[config.mk]
export PLATFORM = ihp-sg13g2
export DESIGN_NAME = traffic_light_nway
export DESIGN_NICKNAME = d
export VERILOG_FILES = /design/src/rtl/traffic_pkg.sv /design/src/rtl/traffic_light_nway_tick.sv /design/src/rtl/traffic_light_nway.sv
export SDC_FILE = /design/constraint.sdc
export NUM_CORES = 1
export LEC_CHECK = 0
export BUFFER_PORTS_ARGS = -buffer_cell sg13g2_buf_2
export CAP_MARGIN = 10
export CORE_MARGIN = 18
export CORE_UTILIZATION = 60
export DETAILED_ROUTE_END_ITERATION = 8
export PLACE_DENSITY = 0.82
export SETUP_SLACK_MARGIN = 0.15
export SYNTH_ARGS = -nofsm -noshare
export SYNTH_HDL_FRONTEND = slang
export SYNTH_SLANG_ARGS = --single-unit
[constraint.sdc]
create_clock -name CLOCK_50 -period 5.3 [get_ports CLOCK_50]
set_clock_uncertainty 0.1 [all_clocks]
set_input_delay 0.53 -clock CLOCK_50 [delete_from_list [all_inputs] [get_ports CLOCK_50]]
set_output_delay 0.53 -clock CLOCK_50 [all_outputs]
set_load 0.005 [all_outputs]
[src/rtl/traffic_pkg.sv]
`timescale 1ns/1ps
// traffic_pkg
// Shared definitions for the N-way traffic light controller:
//   phase_t - right-of-way phase of the active approach
//   LED_*   - per-approach lamp codes, {red,yellow,green}, one-hot
//   seg7()  - BCD digit to active-low seven-segment pattern {g,f,e,d,c,b,a}
package traffic_pkg;

  typedef enum logic [1:0] {
    PH_GREEN  = 2'd0,
    PH_YELLOW = 2'd1,
    PH_ALLRED = 2'd2
  } phase_t;

  localparam logic [2:0] LED_G = 3'b001;
  localparam logic [2:0] LED_Y = 3'b010;
  localparam logic [2:0] LED_R = 3'b100;

  // Elapsed-seconds counter and countdown both saturate at this value.
  localparam logic [6:0] SEC_SAT = 7'd99;

  function automatic logic [6:0] seg7(input logic [3:0] d);
    logic [6:0] s;
    case (d)
      4'd0:    s = 7'b1000000;
      4'd1:    s = 7'b1111001;
      4'd2:    s = 7'b0100100;
      4'd3:    s = 7'b0110000;
      4'd4:    s = 7'b0011001;
      4'd5:    s = 7'b0010010;
      4'd6:    s = 7'b0000010;
      4'd7:    s = 7'b1111000;
      4'd8:    s = 7'b0000000;
      4'd9:    s = 7'b0010000;
      default: s = 7'b1111111;
    endcase
    return s;
  endfunction

endpackage

[src/rtl/traffic_light_nway_tick.sv]
`timescale 1ns/1ps
// sec_tick_gen
// Free-running prescaler producing a one-cycle tick every CNT_MAX clocks.
//   CLOCK_50 - system clock
//   RESET    - asynchronous, active-high reset (count returns to 0)
//   tick     - high for exactly one cycle while the count equals CNT_MAX-1
module sec_tick_gen #(
  parameter int unsigned CNT_MAX = 50_000_000
) (
  input  logic CLOCK_50,
  input  logic RESET,
  output logic tick
);

  localparam int unsigned W = (CNT_MAX > 1) ? $clog2(CNT_MAX) : 1;
  localparam logic [W-1:0] LAST = W'(CNT_MAX - 1);

  logic [W-1:0] cnt;

  always_ff @(posedge CLOCK_50 or posedge RESET) begin
    if (RESET) begin
      cnt <= '0;
    end else if (cnt == LAST) begin
      cnt <= '0;
    end else begin
      cnt <= cnt + W'(1);
    end
  end

  assign tick = (cnt == LAST);

endmodule

[src/rtl/traffic_light_nway.sv]
`timescale 1ns/1ps
// traffic_light_nway
// Round-robin, sensor-actuated controller for NUM_DIR approaches with
// yellow and all-red clearance and a two-digit seven-segment countdown.
//   CLOCK_50 - system clock
//   RESET    - asynchronous, active-high reset
//   SW       - car sensor per approach (level, synchronous)
//   LED      - per approach i: LED[3i+2:3i] = {red,yellow,green}, one-hot
//   ACTIVE   - index of the approach owning right-of-way
//   HEX0     - countdown ones digit, active-low {g,f,e,d,c,b,a}
//   HEX1     - countdown tens digit, same encoding (0 is shown, not blanked)
module traffic_light_nway
  import traffic_pkg::*;
#(
  parameter int unsigned NUM_DIR   = 4,
  parameter int unsigned CNT_MAX   = 50_000_000,
  parameter int unsigned GREEN_MIN = 30,
  parameter int unsigned GREEN_MAX = 60,
  parameter int unsigned YELLOW_T  = 3,
  parameter int unsigned ALLRED_T  = 2
) (
  input  logic                       CLOCK_50,
  input  logic                       RESET,
  input  logic [NUM_DIR-1:0]         SW,
  output logic [3*NUM_DIR-1:0]       LED,
  output logic [$clog2(NUM_DIR)-1:0] ACTIVE,
  output logic [6:0]                 HEX0,
  output logic [6:0]                 HEX1
);

  localparam int unsigned AW = $clog2(NUM_DIR);

  logic          tick;

  phase_t        phase_q, phase_d;
  logic [AW-1:0] cur_q, cur_d;
  logic [AW-1:0] nxt_q, nxt_d;
  logic [6:0]    sec_q, sec_d;
  logic [NUM_DIR-1:0] req_q, req_d;

  logic [AW-1:0] sel;
  logic          pend;
  logic [7:0]    e;
  logic [6:0]    sec_inc;
  logic          enter_green;

  logic [3*NUM_DIR-1:0] led_d;
  logic [6:0]           cd;
  logic [6:0]           hex0_d, hex1_d;

  sec_tick_gen #(
    .CNT_MAX (CNT_MAX)
  ) u_tick (
    .CLOCK_50 (CLOCK_50),
    .RESET    (RESET),
    .tick     (tick)
  );

  // Round-robin pick: walk from the farthest successor back to the nearest
  // so the nearest pending approach after cur overwrites the others.
  always_comb begin
    int unsigned idx;
    idx  = 0;
    sel  = cur_q;
    pend = 1'b0;
    for (int unsigned k = NUM_DIR - 1; k >= 1; k--) begin
      idx = (32'(cur_q) + k) % NUM_DIR;
      if (req_q[AW'(idx)]) begin
        sel  = AW'(idx);
        pend = 1'b1;
      end
    end
  end

  // Phase sequencing; every change happens on a tick only.
  always_comb begin
    phase_d     = phase_q;
    cur_d       = cur_q;
    nxt_d       = nxt_q;
    sec_d       = sec_q;
    enter_green = 1'b0;
    e           = {1'b0, sec_q} + 8'd1;
    sec_inc     = (e > {1'b0, SEC_SAT}) ? SEC_SAT : e[6:0];

    if (tick) begin
      sec_d = sec_inc;
      case (phase_q)
        PH_GREEN: begin
          if (pend && ((e >= 8'(GREEN_MIN) && !SW[cur_q]) || e >= 8'(GREEN_MAX))) begin
            phase_d = PH_YELLOW;
            nxt_d   = sel;
            sec_d   = '0;
          end
        end
        PH_YELLOW: begin
          if (e == 8'(YELLOW_T)) begin
            phase_d = PH_ALLRED;
            sec_d   = '0;
          end
        end
        PH_ALLRED: begin
          if (e == 8'(ALLRED_T)) begin
            phase_d     = PH_GREEN;
            cur_d       = nxt_q;
            sec_d       = '0;
            enter_green = 1'b1;
          end
        end
        default: begin
          phase_d = PH_GREEN;
          sec_d   = '0;
        end
      endcase
    end
  end

  // Request latches: the green approach ignores its own sensor, and the
  // clear on green entry is applied last so it wins over a same-cycle set.
  always_comb begin
    req_d = req_q;
    for (int unsigned i = 0; i < NUM_DIR; i++) begin
      if (SW[i] && !(AW'(i) == cur_q && phase_q == PH_GREEN)) begin
        req_d[i] = 1'b1;
      end
    end
    if (enter_green) begin
      req_d[cur_d] = 1'b0;
    end
  end

  always_ff @(posedge CLOCK_50 or posedge RESET) begin
    if (RESET) begin
      phase_q <= PH_GREEN;
      cur_q   <= '0;
      nxt_q   <= '0;
      sec_q   <= '0;
      req_q   <= '0;
    end else begin
      phase_q <= phase_d;
      cur_q   <= cur_d;
      nxt_q   <= nxt_d;
      sec_q   <= sec_d;
      req_q   <= req_d;
    end
  end

  // Outputs are decoded from the next state so that they change on the
  // same edge as the phase/seconds registers.
  always_comb begin
    for (int unsigned i = 0; i < NUM_DIR; i++) begin
      led_d[3*i +: 3] = LED_R;
      if (AW'(i) == cur_d) begin
        case (phase_d)
          PH_GREEN:  led_d[3*i +: 3] = LED_G;
          PH_YELLOW: led_d[3*i +: 3] = LED_Y;
          default:   led_d[3*i +: 3] = LED_R;
        endcase
      end
    end
  end

  always_comb begin
    cd = '0;
    case (phase_d)
      PH_GREEN:  cd = (sec_d >= 7'(GREEN_MIN)) ? '0 : 7'(GREEN_MIN) - sec_d;
      PH_YELLOW: cd = (sec_d >= 7'(YELLOW_T))  ? '0 : 7'(YELLOW_T) - sec_d;
      PH_ALLRED: cd = (sec_d >= 7'(ALLRED_T))  ? '0 : 7'(ALLRED_T) - sec_d;
      default:   cd = '0;
    endcase
    if (cd > SEC_SAT) begin
      cd = SEC_SAT;
    end
    hex1_d = seg7(4'(cd / 7'd10));
    hex0_d = seg7(4'(cd % 7'd10));
  end

  always_ff @(posedge CLOCK_50 or posedge RESET) begin
    if (RESET) begin
      LED    <= {{(NUM_DIR-1){LED_R}}, LED_G};
      ACTIVE <= '0;
      HEX1   <= seg7(4'(GREEN_MIN / 10));
      HEX0   <= seg7(4'(GREEN_MIN % 10));
    end else begin
      LED    <= led_d;
      ACTIVE <= cur_d;
      HEX1   <= hex1_d;
      HEX0   <= hex0_d;
    end
  end

endmodule

==> results.py, run 1 <==
metrics = {
    "critical_path": {
        "r2r-end": "HEX0[4]",
        "r2r_start": "ACTIVE[0]",
        "startpoint_type": "flop",
        "rrSetupSlack_ns": 2.29,
        "crit_top_cell": "o21ai_1",
        "crit_path_start": "ACTIVE[0]",
        "path_cells": "buf_1 > nand2b_1 > o21ai_1 > a21o_1 > o21ai_1 > a221oi_1 > mux2_1 > nand2b_1 > o21ai_1 > or2_1 > nand2_1 > mux2_1 > o21ai_1",
        "path_class": "reg -> reg",
        "cp.arrival_ns": 3.11,
        "slowest_stage": "a221oi_1",
        "path_max_fanout": 8,
        "crit_path_max_incr_delay_ns": 0.41,
        "cp_data_required_time_ns": 5.40,
        "ff2ff_path_depth": 13,
        "end_kind": "flop",
    },
    "clocking": {
        "clock_sinks": 67,
        "cts_resized": 0,
        "clk_pin_slew_ns": 0.03,
        "ctsHoldBuffers": 0,
        "htreeDepth": 4,
        "postCtsSetupBuffers": 0,
        "tritoncts": "done",
        "clock_path_buffers": 2,
        "clkLatencyLatePin_ns": 0.33,
        "root_buffer": "buf_4",
        "cts_buffers": 17,
    },
    "sta": {
        "tightest_slew_ns": 0.4240,
        "drv_slew": 0,
        "final-setup-viol-count": 0,
        "max_freq_mhz": 332.1,
        "slew_headroom": 0.8309,
        "fin_crit_sh": 0.5682,
        "setup_tns_ns": 0,
        "hold_viol_final": 0,
        "hold_ws_ns": 0.1840,
        "drv_fanout": 1,
        "period_minus_slack_ns": 3.012,
        "rsz0062_at_grt": "false",
    },
    "power_and_ir_drop": {
        "worst_ir_drop_vdd_mv": 0.9950,
        "p_leak_nw": 277.8,
        "p_per_area_mw_per_mm2": 140.4,
    },
    "synthesis": {
        "synth_flop_cell": "dfrbpq_1",
        "synth.top_cell.area_share": 0.4721,
        "syn_inst": 436,
        "syn-num-nets": 442,
        "synth_warnings": 1,
        "synth.avg_cell_area_um2": 15.95,
        "syn-cell-area_mm2": 0.006953,
        "synth_cell_type_count": 36,
        "synthTopCellsByArea": "dfrbpq_1, nor2_1, nand2_1",
        "yosys.area.top_type": "dfrbpq_1",
        "ys_ff_latch": 67,
        "synth_seq_area_share": 0.4721,
    },
    "die": {
        "dieArea_mm2": 0.02063,
        "coreArea_mm2": 0.01133,
        "tap_cells": 0,
        "ios": 34,
        "die_y_um": 143.6,
        "start_util": 0.6137,
        "die_w_um": 143.6,
        "rows": 28,
    },
    "final_layout": {
        "area_delta_synth_final_pct": 7.698,
        "most-common-layout-cells": "dfrbpq_1, inv_1, nor2_1, nand2_1, buf_2",
        "layout_commonest_cell": "dfrbpq_1",
        "n_antenna_cell": 0,
        "drive_gt1_frac": 0.1184,
        "fin_util": 0.6610,
        "nets": 485,
    },
    "hold_path": {
        "hp-class": "reg -> reg",
        "hold_path_depth": 1,
        "hold_path_startpoint": "u_tick.cnt[3]",
        "min_to": "u_tick.cnt[3]",
    },
    "drt": {
        "ant_nets": 0,
        "vias_per_cell": 6.590,
        "remaining_drc_errors": 0,
        "routedWlPerCell_um": 23.89,
        "drtIter0Drc": 213,
        "dr.pass1.iters": 5,
        "totalWireLength_um": 11710,
        "vias": 3229,
    },
    "placement": {
        "portBuffers": 32,
        "gp_congestion": 0.4985,
        "dp_hpwl_um": 8907,
    },
    "grt": {
        "grt_pass1_wl_um": 19500,
        "grt_max_degree": 17,
        "track_usage": 0.08275,
        "antenna_found_initial": 0,
        "grt_pass1_vias": 3145,
        "globalRouteOverflowTotal": 0,
    },
    "status": {
        "outcome": "complete, but fails checks",
        "violations": "fanout limit",
    },
    "run": {
        "drv_cap": 0,
    },
}
registers in the layout, summed over array words and instances (netlist names):
name and count:
u_tick.cnt 26, LED 12, HEX0 7, sec_q 7, HEX1 5, req_q 4, ACTIVE 2, nxt_q 2
phase_q 2
how the worst max path moves through the flow:
| stage | to | slack [ns] | depth (start not counted) |
|---|---|---|---|
| after floorplan | HEX0[4] | 2.86 | 17 |
| after global placement | HEX0[4] | 2.38 | 15 |
| after detailed placement | HEX0[4] | 2.27 | 15 |
| after CTS | HEX0[4] | 2.30 | 13 |
| after global routing | HEX0[4] | 2.01 | 13 |
| final | HEX0[4] | 2.29 | 13 |
cell usage after synthesis (12+ instances only):
library cell	number
nand3_1	21
nand2b_1	12
inv_1	35
nor2b_1	13
o21ai_1	25
and2_1	13
nor2_1	39
dfrbpq_1	67
xnor2_1	17
nand4_1	12
a21oi_1	22
nor3_1	12
nand2_1	36
worst max-delay path, delay by kind of cell (launching register included):
kind | cells | cell delay, ns
buf+inv | 1 | 0.19
mux | 2 | 0.41
simple gates | 4 | 0.64
flops | 1 | 0.25
compound gates | 6 | 1.28
power breakdown:
part                  switching [mW]  internal (mW)
Sequential     0.0000000000000000631          0.663
Clock                          0.144          0.235
Combinational                0.00797        0.00256
layout make-up:
type                    instances  area [um2]
tie cells                       1       7.258
repair buffers                 56       464.5
clock buffers                  17       391.9
inverters                      35       190.5
multi-input cells             301        3081
clock inverters                13       70.76
flip-flops and latches         67        3282
fillers                       569        3841
metal layers:
metal   global-route usage  wire length (um)  vias up  share of wire
Metal1                   -                 -     1629              -
Metal2              0.2177              6253     1471           0.53
Metal3              0.1232              4915      126           0.42
Metal4            0.001135               515        3          0.044
Metal5                   0                23        -         0.0020
kinds of logic (layout without fill, tap and decap cells):
group	count (synthesis)	in the layout	share of synthesized area
XOR/XNOR	28	28	0.05846
AND/OR/NAND/NOR	191	191	0.2511
multiplexers	6	6	0.01853
other	1	1	0.001044
buffers and inverters	67	121	0.08377
flip-flops	67	67	0.4721
AO/OA/AOI/OAI	76	76	0.1150
stage by stage:
stage | std cells | instance area (um2) | power [mW] | worst slack (ns)
final | 490 | 7488 | 1.052 | 2.289
after global routing | 490 | 7488 | 1.081 | 2.015
after CTS | 490 | 7488 | 1.059 | 2.304
after detailed placement | 460 | 7025 | 0.6800 | 2.265
after global placement | 460 | 7025 | 0.6796 | 2.378
after floorplan | 436 | 6953 | 0.6764 | 2.859
Note: power is estimated with default switching activity, not from simulation.
==> run 2: changes to the inputs <==
CORE_UTILIZATION = 54   (was 60)
PLACE_DENSITY = 0.78   (was 0.82)
clock period = 2.55 ns   (was 5.3 ns; I/O delays follow)
==> results.py, run 2 (synthesis gave the netlist of run 1 again) <==
metrics = {
    "drt": {
        "vias": 3483,
        "remaining_drc_errors": 0,
        "drtIter0Drc": 286,
        "totalWireLength_um": 12690,
        "routedWlPerCell_um": 22.57,
        "ant_nets": 0,
        "dr.pass1.iters": 4,
        "vias_per_cell": 6.198,
    },
    "placement": {
        "gp_congestion": 0.4645,
        "portBuffers": 32,
        "dp_hpwl_um": 8807,
    },
    "grt": {
        "grt_pass1_vias": 3331,
        "antenna_found_initial": 0,
        "grt_pass1_wl_um": 19480,
        "grt_max_degree": 17,
        "track_usage": 0.07439,
        "globalRouteOverflowTotal": 0,
    },
    "final_layout": {
        "top_regs": "u_tick.cnt: 26 flops, LED: 12 flops",
        "layout_commonest_cell": "buf_1",
        "largest_reg_flops": 26,
        "most-common-layout-cells": "buf_1, dfrbpq_1, inv_1, buf_2, nor2_1",
        "largest_register": "u_tick.cnt",
        "n_antenna_cell": 0,
        "num-fill-cells": 596,
        "area_delta_synth_final_pct": 17.77,
        "fin_util": 0.6622,
        "nets": 557,
        "drive_gt1_frac": 0.1940,
    },
    "power_and_ir_drop": {
        "p_leak_nw": 313.4,
        "p_per_area_mw_per_mm2": 267.4,
        "worst_ir_drop_vdd_mv": 3.568,
    },
    "clocking": {
        "root_buffer": "buf_4",
        "clock_path_buffers": 2,
        "tritoncts": "done",
        "clk_pin_slew_ns": 0.03,
        "clkLatencyLatePin_ns": 0.33,
        "clock_sinks": 67,
        "htreeDepth": 4,
        "cts_buffers": 17,
    },
    "die": {
        "die_y_um": 149.5,
        "rows": 29,
        "tap_cells": 0,
        "die_w_um": 149.5,
        "ios": 34,
        "start_util": 0.5623,
        "dieArea_mm2": 0.02234,
        "coreArea_mm2": 0.01237,
    },
    "sta": {
        "rsz0062_at_grt": "true",
        "drv_slew": 0,
        "fin_crit_sh": 0.9617,
        "final-setup-viol-count": 0,
        "tightest_slew_ns": 0.3244,
        "drv_fanout": 1,
        "slew_headroom": 0.8706,
        "setup_tns_ns": 0,
        "max_freq_mhz": 407.8,
        "period_minus_slack_ns": 2.452,
        "hold_viol_final": 0,
    },
    "critical_path": {
        "cp_data_required_time_ns": 2.64,
        "path_max_fanout": 5,
        "startpoint_type": "flop",
        "end_kind": "flop",
        "path_class": "reg -> reg",
        "cp.arrival_ns": 2.54,
    },
    "status": {
        "violations": "fanout limit",
        "outcome": "complete, but fails checks",
    },
    "hold_path": {
        "hp-class": "in -> reg",
    },
    "run": {
        "drv_cap": 0,
    },
}
-- run 2: where the power goes --
group | total (mW) | switching, mW | internal (mW)
Sequential | 1.38 | 0.000000000000000147 | 1.38
Combinational | 0.0232 | 0.0167 | 0.00653
Clock | 0.787 | 0.299 | 0.487
-- run 2: worst paths after layout --
path / from / endpoint / slack [ns] / cells past startpoint
worst max-delay path: u_tick.cnt[1] / HEX0[4] / 0.1 / 13
worst max register to register: u_tick.cnt[1] / HEX0[4] / 0.1 / 13
max in group asynchronous: RESET / LED[4] / 1.49 / 5
worst min-delay path: SW[0] / req_q[0] / 0.03 / 3
worst min register to register: u_tick.cnt[0] / u_tick.cnt[0] / 0.18 / 1
min in group asynchronous: RESET / phase_q[1] / 0.16 / 2
-- run 2: through the flow --
step	power (mW)	area, um2	hold slack, ns	setup WS, ns	instances
after floorplan	1.406	6953	0.1590	0.1980	436
after global placement	1.413	7210	0.1681	0.01902	485
after detailed placement	1.414	7210	0.1787	-0.002789	485
after CTS	2.204	7831	0.01187	0.1556	531
after global routing	2.249	8188	0.01333	-0.07723	562
final	2.189	8188	0.02763	0.09776	562
-- run 2: cell type report --
type                    count  area [um2]  area share
repair buffers            128        1036      0.1265
tie cells                   1       7.258   0.0008863
inverters                  35       190.5     0.02327
clock inverters            13       70.76    0.008642
flip-flops and latches     67        3306      0.4037
multi-input cells         301        3186      0.3891
clock buffers              17       391.9     0.04786
-- run 2: worst max-delay path, cell delays in order, from the launching register on --
cell	delay, ns
dfrbpq_1	0.22
and4_2	0.21
and3_1	0.14
and4_2	0.21
nand3_1	0.10
a221oi_1	0.22
buf_2	0.17
buf_1	0.09
nand3_1	0.10
a221oi_1	0.21
or2_1	0.18
nand2_2	0.09
mux2_1	0.15
o21ai_1	0.13
-- run 2: metal layers --
layer,up-vias,wire length [um],GRT usage
Metal5,-,81,0
Metal1,1764,-,-
Metal2,1589,7000,0.1934
Metal4,6,589,0.001037
Metal3,124,5016,0.1125
-- run 2: timing repair --
item,4_1_cts,5_1_grt
endpoints found under the hold margin,1,0
endpoints found under the setup margin,11,15
setup buffers,15,31
pin swaps,10,42
resized for setup,6,41
cloned,0,0
hold buffers,1,0
==> run 3: changes to the inputs <==
CORE_UTILIZATION = 55   (was 54)
CTS_BUF_LIST = sg13g2_buf_8   (was default)
PLACE_DENSITY = 0.79   (was 0.78)
==> results.py, run 3 (synthesis gave the netlist of run 1 again) <==
metrics = {
    "clocking": {
        "clock_sinks": 67,
        "cts_buffers": 17,
        "tritoncts": "done",
        "clock_path_buffers": 2,
        "clkLatencyLatePin_ns": 0.23,
        "ctsHoldBuffers": 0,
        "clk_pin_slew_ns": 0.03,
        "htreeDepth": 4,
        "root_buffer": "buf_8",
    },
    "power_and_ir_drop": {
        "p_int_mw": 1.885,
        "p_leak_nw": 290.3,
        "p_per_area_mw_per_mm2": 259.0,
        "switching_share": 0.1478,
        "p_sw_uw": 326.9,
        "pwr-share-seq": 0.624,
        "clkPwrFrac": 0.366,
        "worst_ir_drop_vdd_mv": 4.269,
        "p_comb_frac": 0.010,
    },
    "die": {
        "die_y_um": 148.4,
        "die_w_um": 148.4,
        "start_util": 0.5671,
        "coreArea_mm2": 0.01226,
        "rows": 29,
        "tap_cells": 0,
        "ios": 34,
        "dieArea_mm2": 0.02203,
    },
    "hold_path": {
        "hp-class": "in -> reg",
        "hold_path_startpoint": "SW[3]",
        "min_to": "req_q[3]",
        "hold_path_depth": 3,
    },
    "sta": {
        "fin_crit_sh": 1.006,
        "slew_headroom": 0.8760,
        "drv_fanout": 1,
        "max_freq_mhz": 389.6,
        "tightest_slew_ns": 0.3109,
        "hold_viol_final": 0,
        "period_minus_slack_ns": 2.566,
        "final-setup-viol-count": 1,
        "drv_slew": 0,
        "rsz0062_at_grt": "true",
        "setup_tns_ns": -0.01650,
        "fin_ws_ns": -0.01650,
    },
    "critical_path": {
        "cp.arrival_ns": 2.54,
        "path_max_fanout": 6,
        "cp_data_required_time_ns": 2.53,
        "slowest_stage": "nor3_2",
        "startpoint_type": "flop",
        "cp_top_family": "simple AND/OR/NAND/NOR gates",
        "r2r-end": "HEX0[2]",
        "end_kind": "flop",
        "cp.buffers_inverters": 4,
        "path_depth": 14,
        "crit_path_max_incr_delay_ns": 0.23,
        "rrSetupSlack_ns": -0.02,
        "path_cells": "nor4_2 > and4_1 > and4_2 > buf_8 > buf_16 > inv_1 > a21o_1 > nor3_2 > nand3_1 > a221oi_1 > or2_1 > buf_2 > nand3_1 > a221oi_1",
        "r2r_start": "u_tick.cnt[18]",
        "path_class": "reg -> reg",
        "ff2ff_path_depth": 14,
    },
    "placement": {
        "dp_hpwl_um": 9066,
        "portBuffers": 32,
        "gp_congestion": 0.4933,
        "dp.cells": 492,
    },
    "final_layout": {
        "n_antenna_cell": 0,
        "drive_gt1_frac": 0.1811,
        "regArea_mm2": 0.003299,
        "multi_input_area_mm2": 0.003175,
        "num-fill-cells": 556,
        "most-common-layout-cells": "buf_1, dfrbpq_1, inv_1, buf_2, nor2_1",
        "top_regs": "u_tick.cnt: 26 flops, LED: 12 flops",
        "area_delta_synth_final_pct": 22.83,
        "largest_reg_flops": 26,
        "layout_commonest_cell": "buf_1",
        "largest_register": "u_tick.cnt",
        "nets": 597,
        "finalNonFillerCells": 602,
    },
    "grt": {
        "grt_pass1_wl_um": 21680,
        "track_usage": 0.08609,
        "grtUsagemetal3": 0.1208,
        "grt_pass1_vias": 3504,
        "grt_max_degree": 17,
        "globalRouteOverflowTotal": 0,
        "metal2_usage": 0.2342,
        "antenna_found_initial": 0,
        "busiest_layer": "Metal2",
        "grtUsagemetal4": 0.003577,
    },
    "drt": {
        "ant_nets": 0,
        "vias": 3796,
        "vias_per_cell": 6.306,
        "drtIter0Drc": 401,
        "routedWlPerCell_um": 24.22,
        "dr.pass1.iters": 5,
        "totalWireLength_um": 14580,
        "remaining_drc_errors": 0,
    },
    "run": {
        "drv_cap": 0,
    },
    "status": {
        "violations": "fanout limit, setup timing",
        "outcome": "complete, but fails checks",
    },
}
run 3: changes by cell type in the layout (fill, tap and decap cells not counted), sizes merged:
cell,delta
buf,+41
dlygate4sd3,-1
run 3: layout make-up:
class                      count  share of cell area
sequential                    67              0.3862
multi-input combinational    301              0.3718
timing repair buffer         168              0.1634
clock buffer                  17             0.04695
inverter                      35             0.02252
clock inverter                13            0.008286
tie                            1           0.0008498
run 3: worst register-to-register path: stages (launching register included):
cell and delay (ns):
dfrbpq_2 0.19, nor4_2 0.17, and4_1 0.21, and4_2 0.22
buf_8 0.10, buf_16 0.07, inv_1 0.04, a21o_1 0.14
nor3_2 0.23, nand3_1 0.18, a221oi_1 0.23, or2_1 0.19
buf_2 0.12, nand3_1 0.10, a221oi_1 0.15
run 3: per-layer routing:
metal,part of all wire,routed length [um]
Metal5,0.0012,18
Metal4,0.082,1192
Metal3,0.38,5495
Metal2,0.54,7874
run 3: how the worst max path moves through the flow:
| stage | from | end | slack [ns] |
|---|---|---|---|
| 2_1_floorplan | u_tick.cnt[0] | HEX0[4] | 0.20 |
| 3_3_place_gp | u_tick.cnt[13] | HEX0[2] | -0.03 |
| 3_5_place_dp | u_tick.cnt[2] | HEX0[2] | -0.12 |
| 4_1_cts | u_tick.cnt[19] | HEX0[5] | 0.15 |
| 5_1_grt | u_tick.cnt[12] | HEX0[2] | -0.14 |
| 6_report | u_tick.cnt[18] | HEX0[2] | -0.02 |
run 3: power by group through the flow:
| stage | Clock [mW] | Sequential (mW) | Combinational (mW) |
|---|---|---|---|
| after global placement | 0 | 1.39 | 0.0217 |
| final | 0.810 | 1.38 | 0.0225 |
| after CTS | 0.820 | 1.38 | 0.0230 |
| after detailed placement | 0 | 1.39 | 0.0226 |
| after floorplan | 0 | 1.39 | 0.0124 |
| after global routing | 0.867 | 1.38 | 0.0255 |
run 3: stage by stage:
stage	power [mW]	hold slack [ns]	util	worst slack, ns	area, um2
finish	2.212	0.1248	0.6966	-0.01650	8540
global route	2.271	0.1133	0.6966	-0.1355	8540
CTS	2.222	0.1133	0.6507	0.1505	7978
detailed placement	1.414	0.1736	0.5920	-0.1249	7258
global placement	1.413	0.1752	0.5920	-0.03172	7258
floorplan	1.406	0.1590	-	0.1980	6953
run 3: what timing repair did:
item | CTS | global route
setup buffers | 21 | 59
resized for setup | 22 | 28
setup endpoints to repair | 11 | 15
pin swaps | 23 | 27
gates cloned | 0 | 0
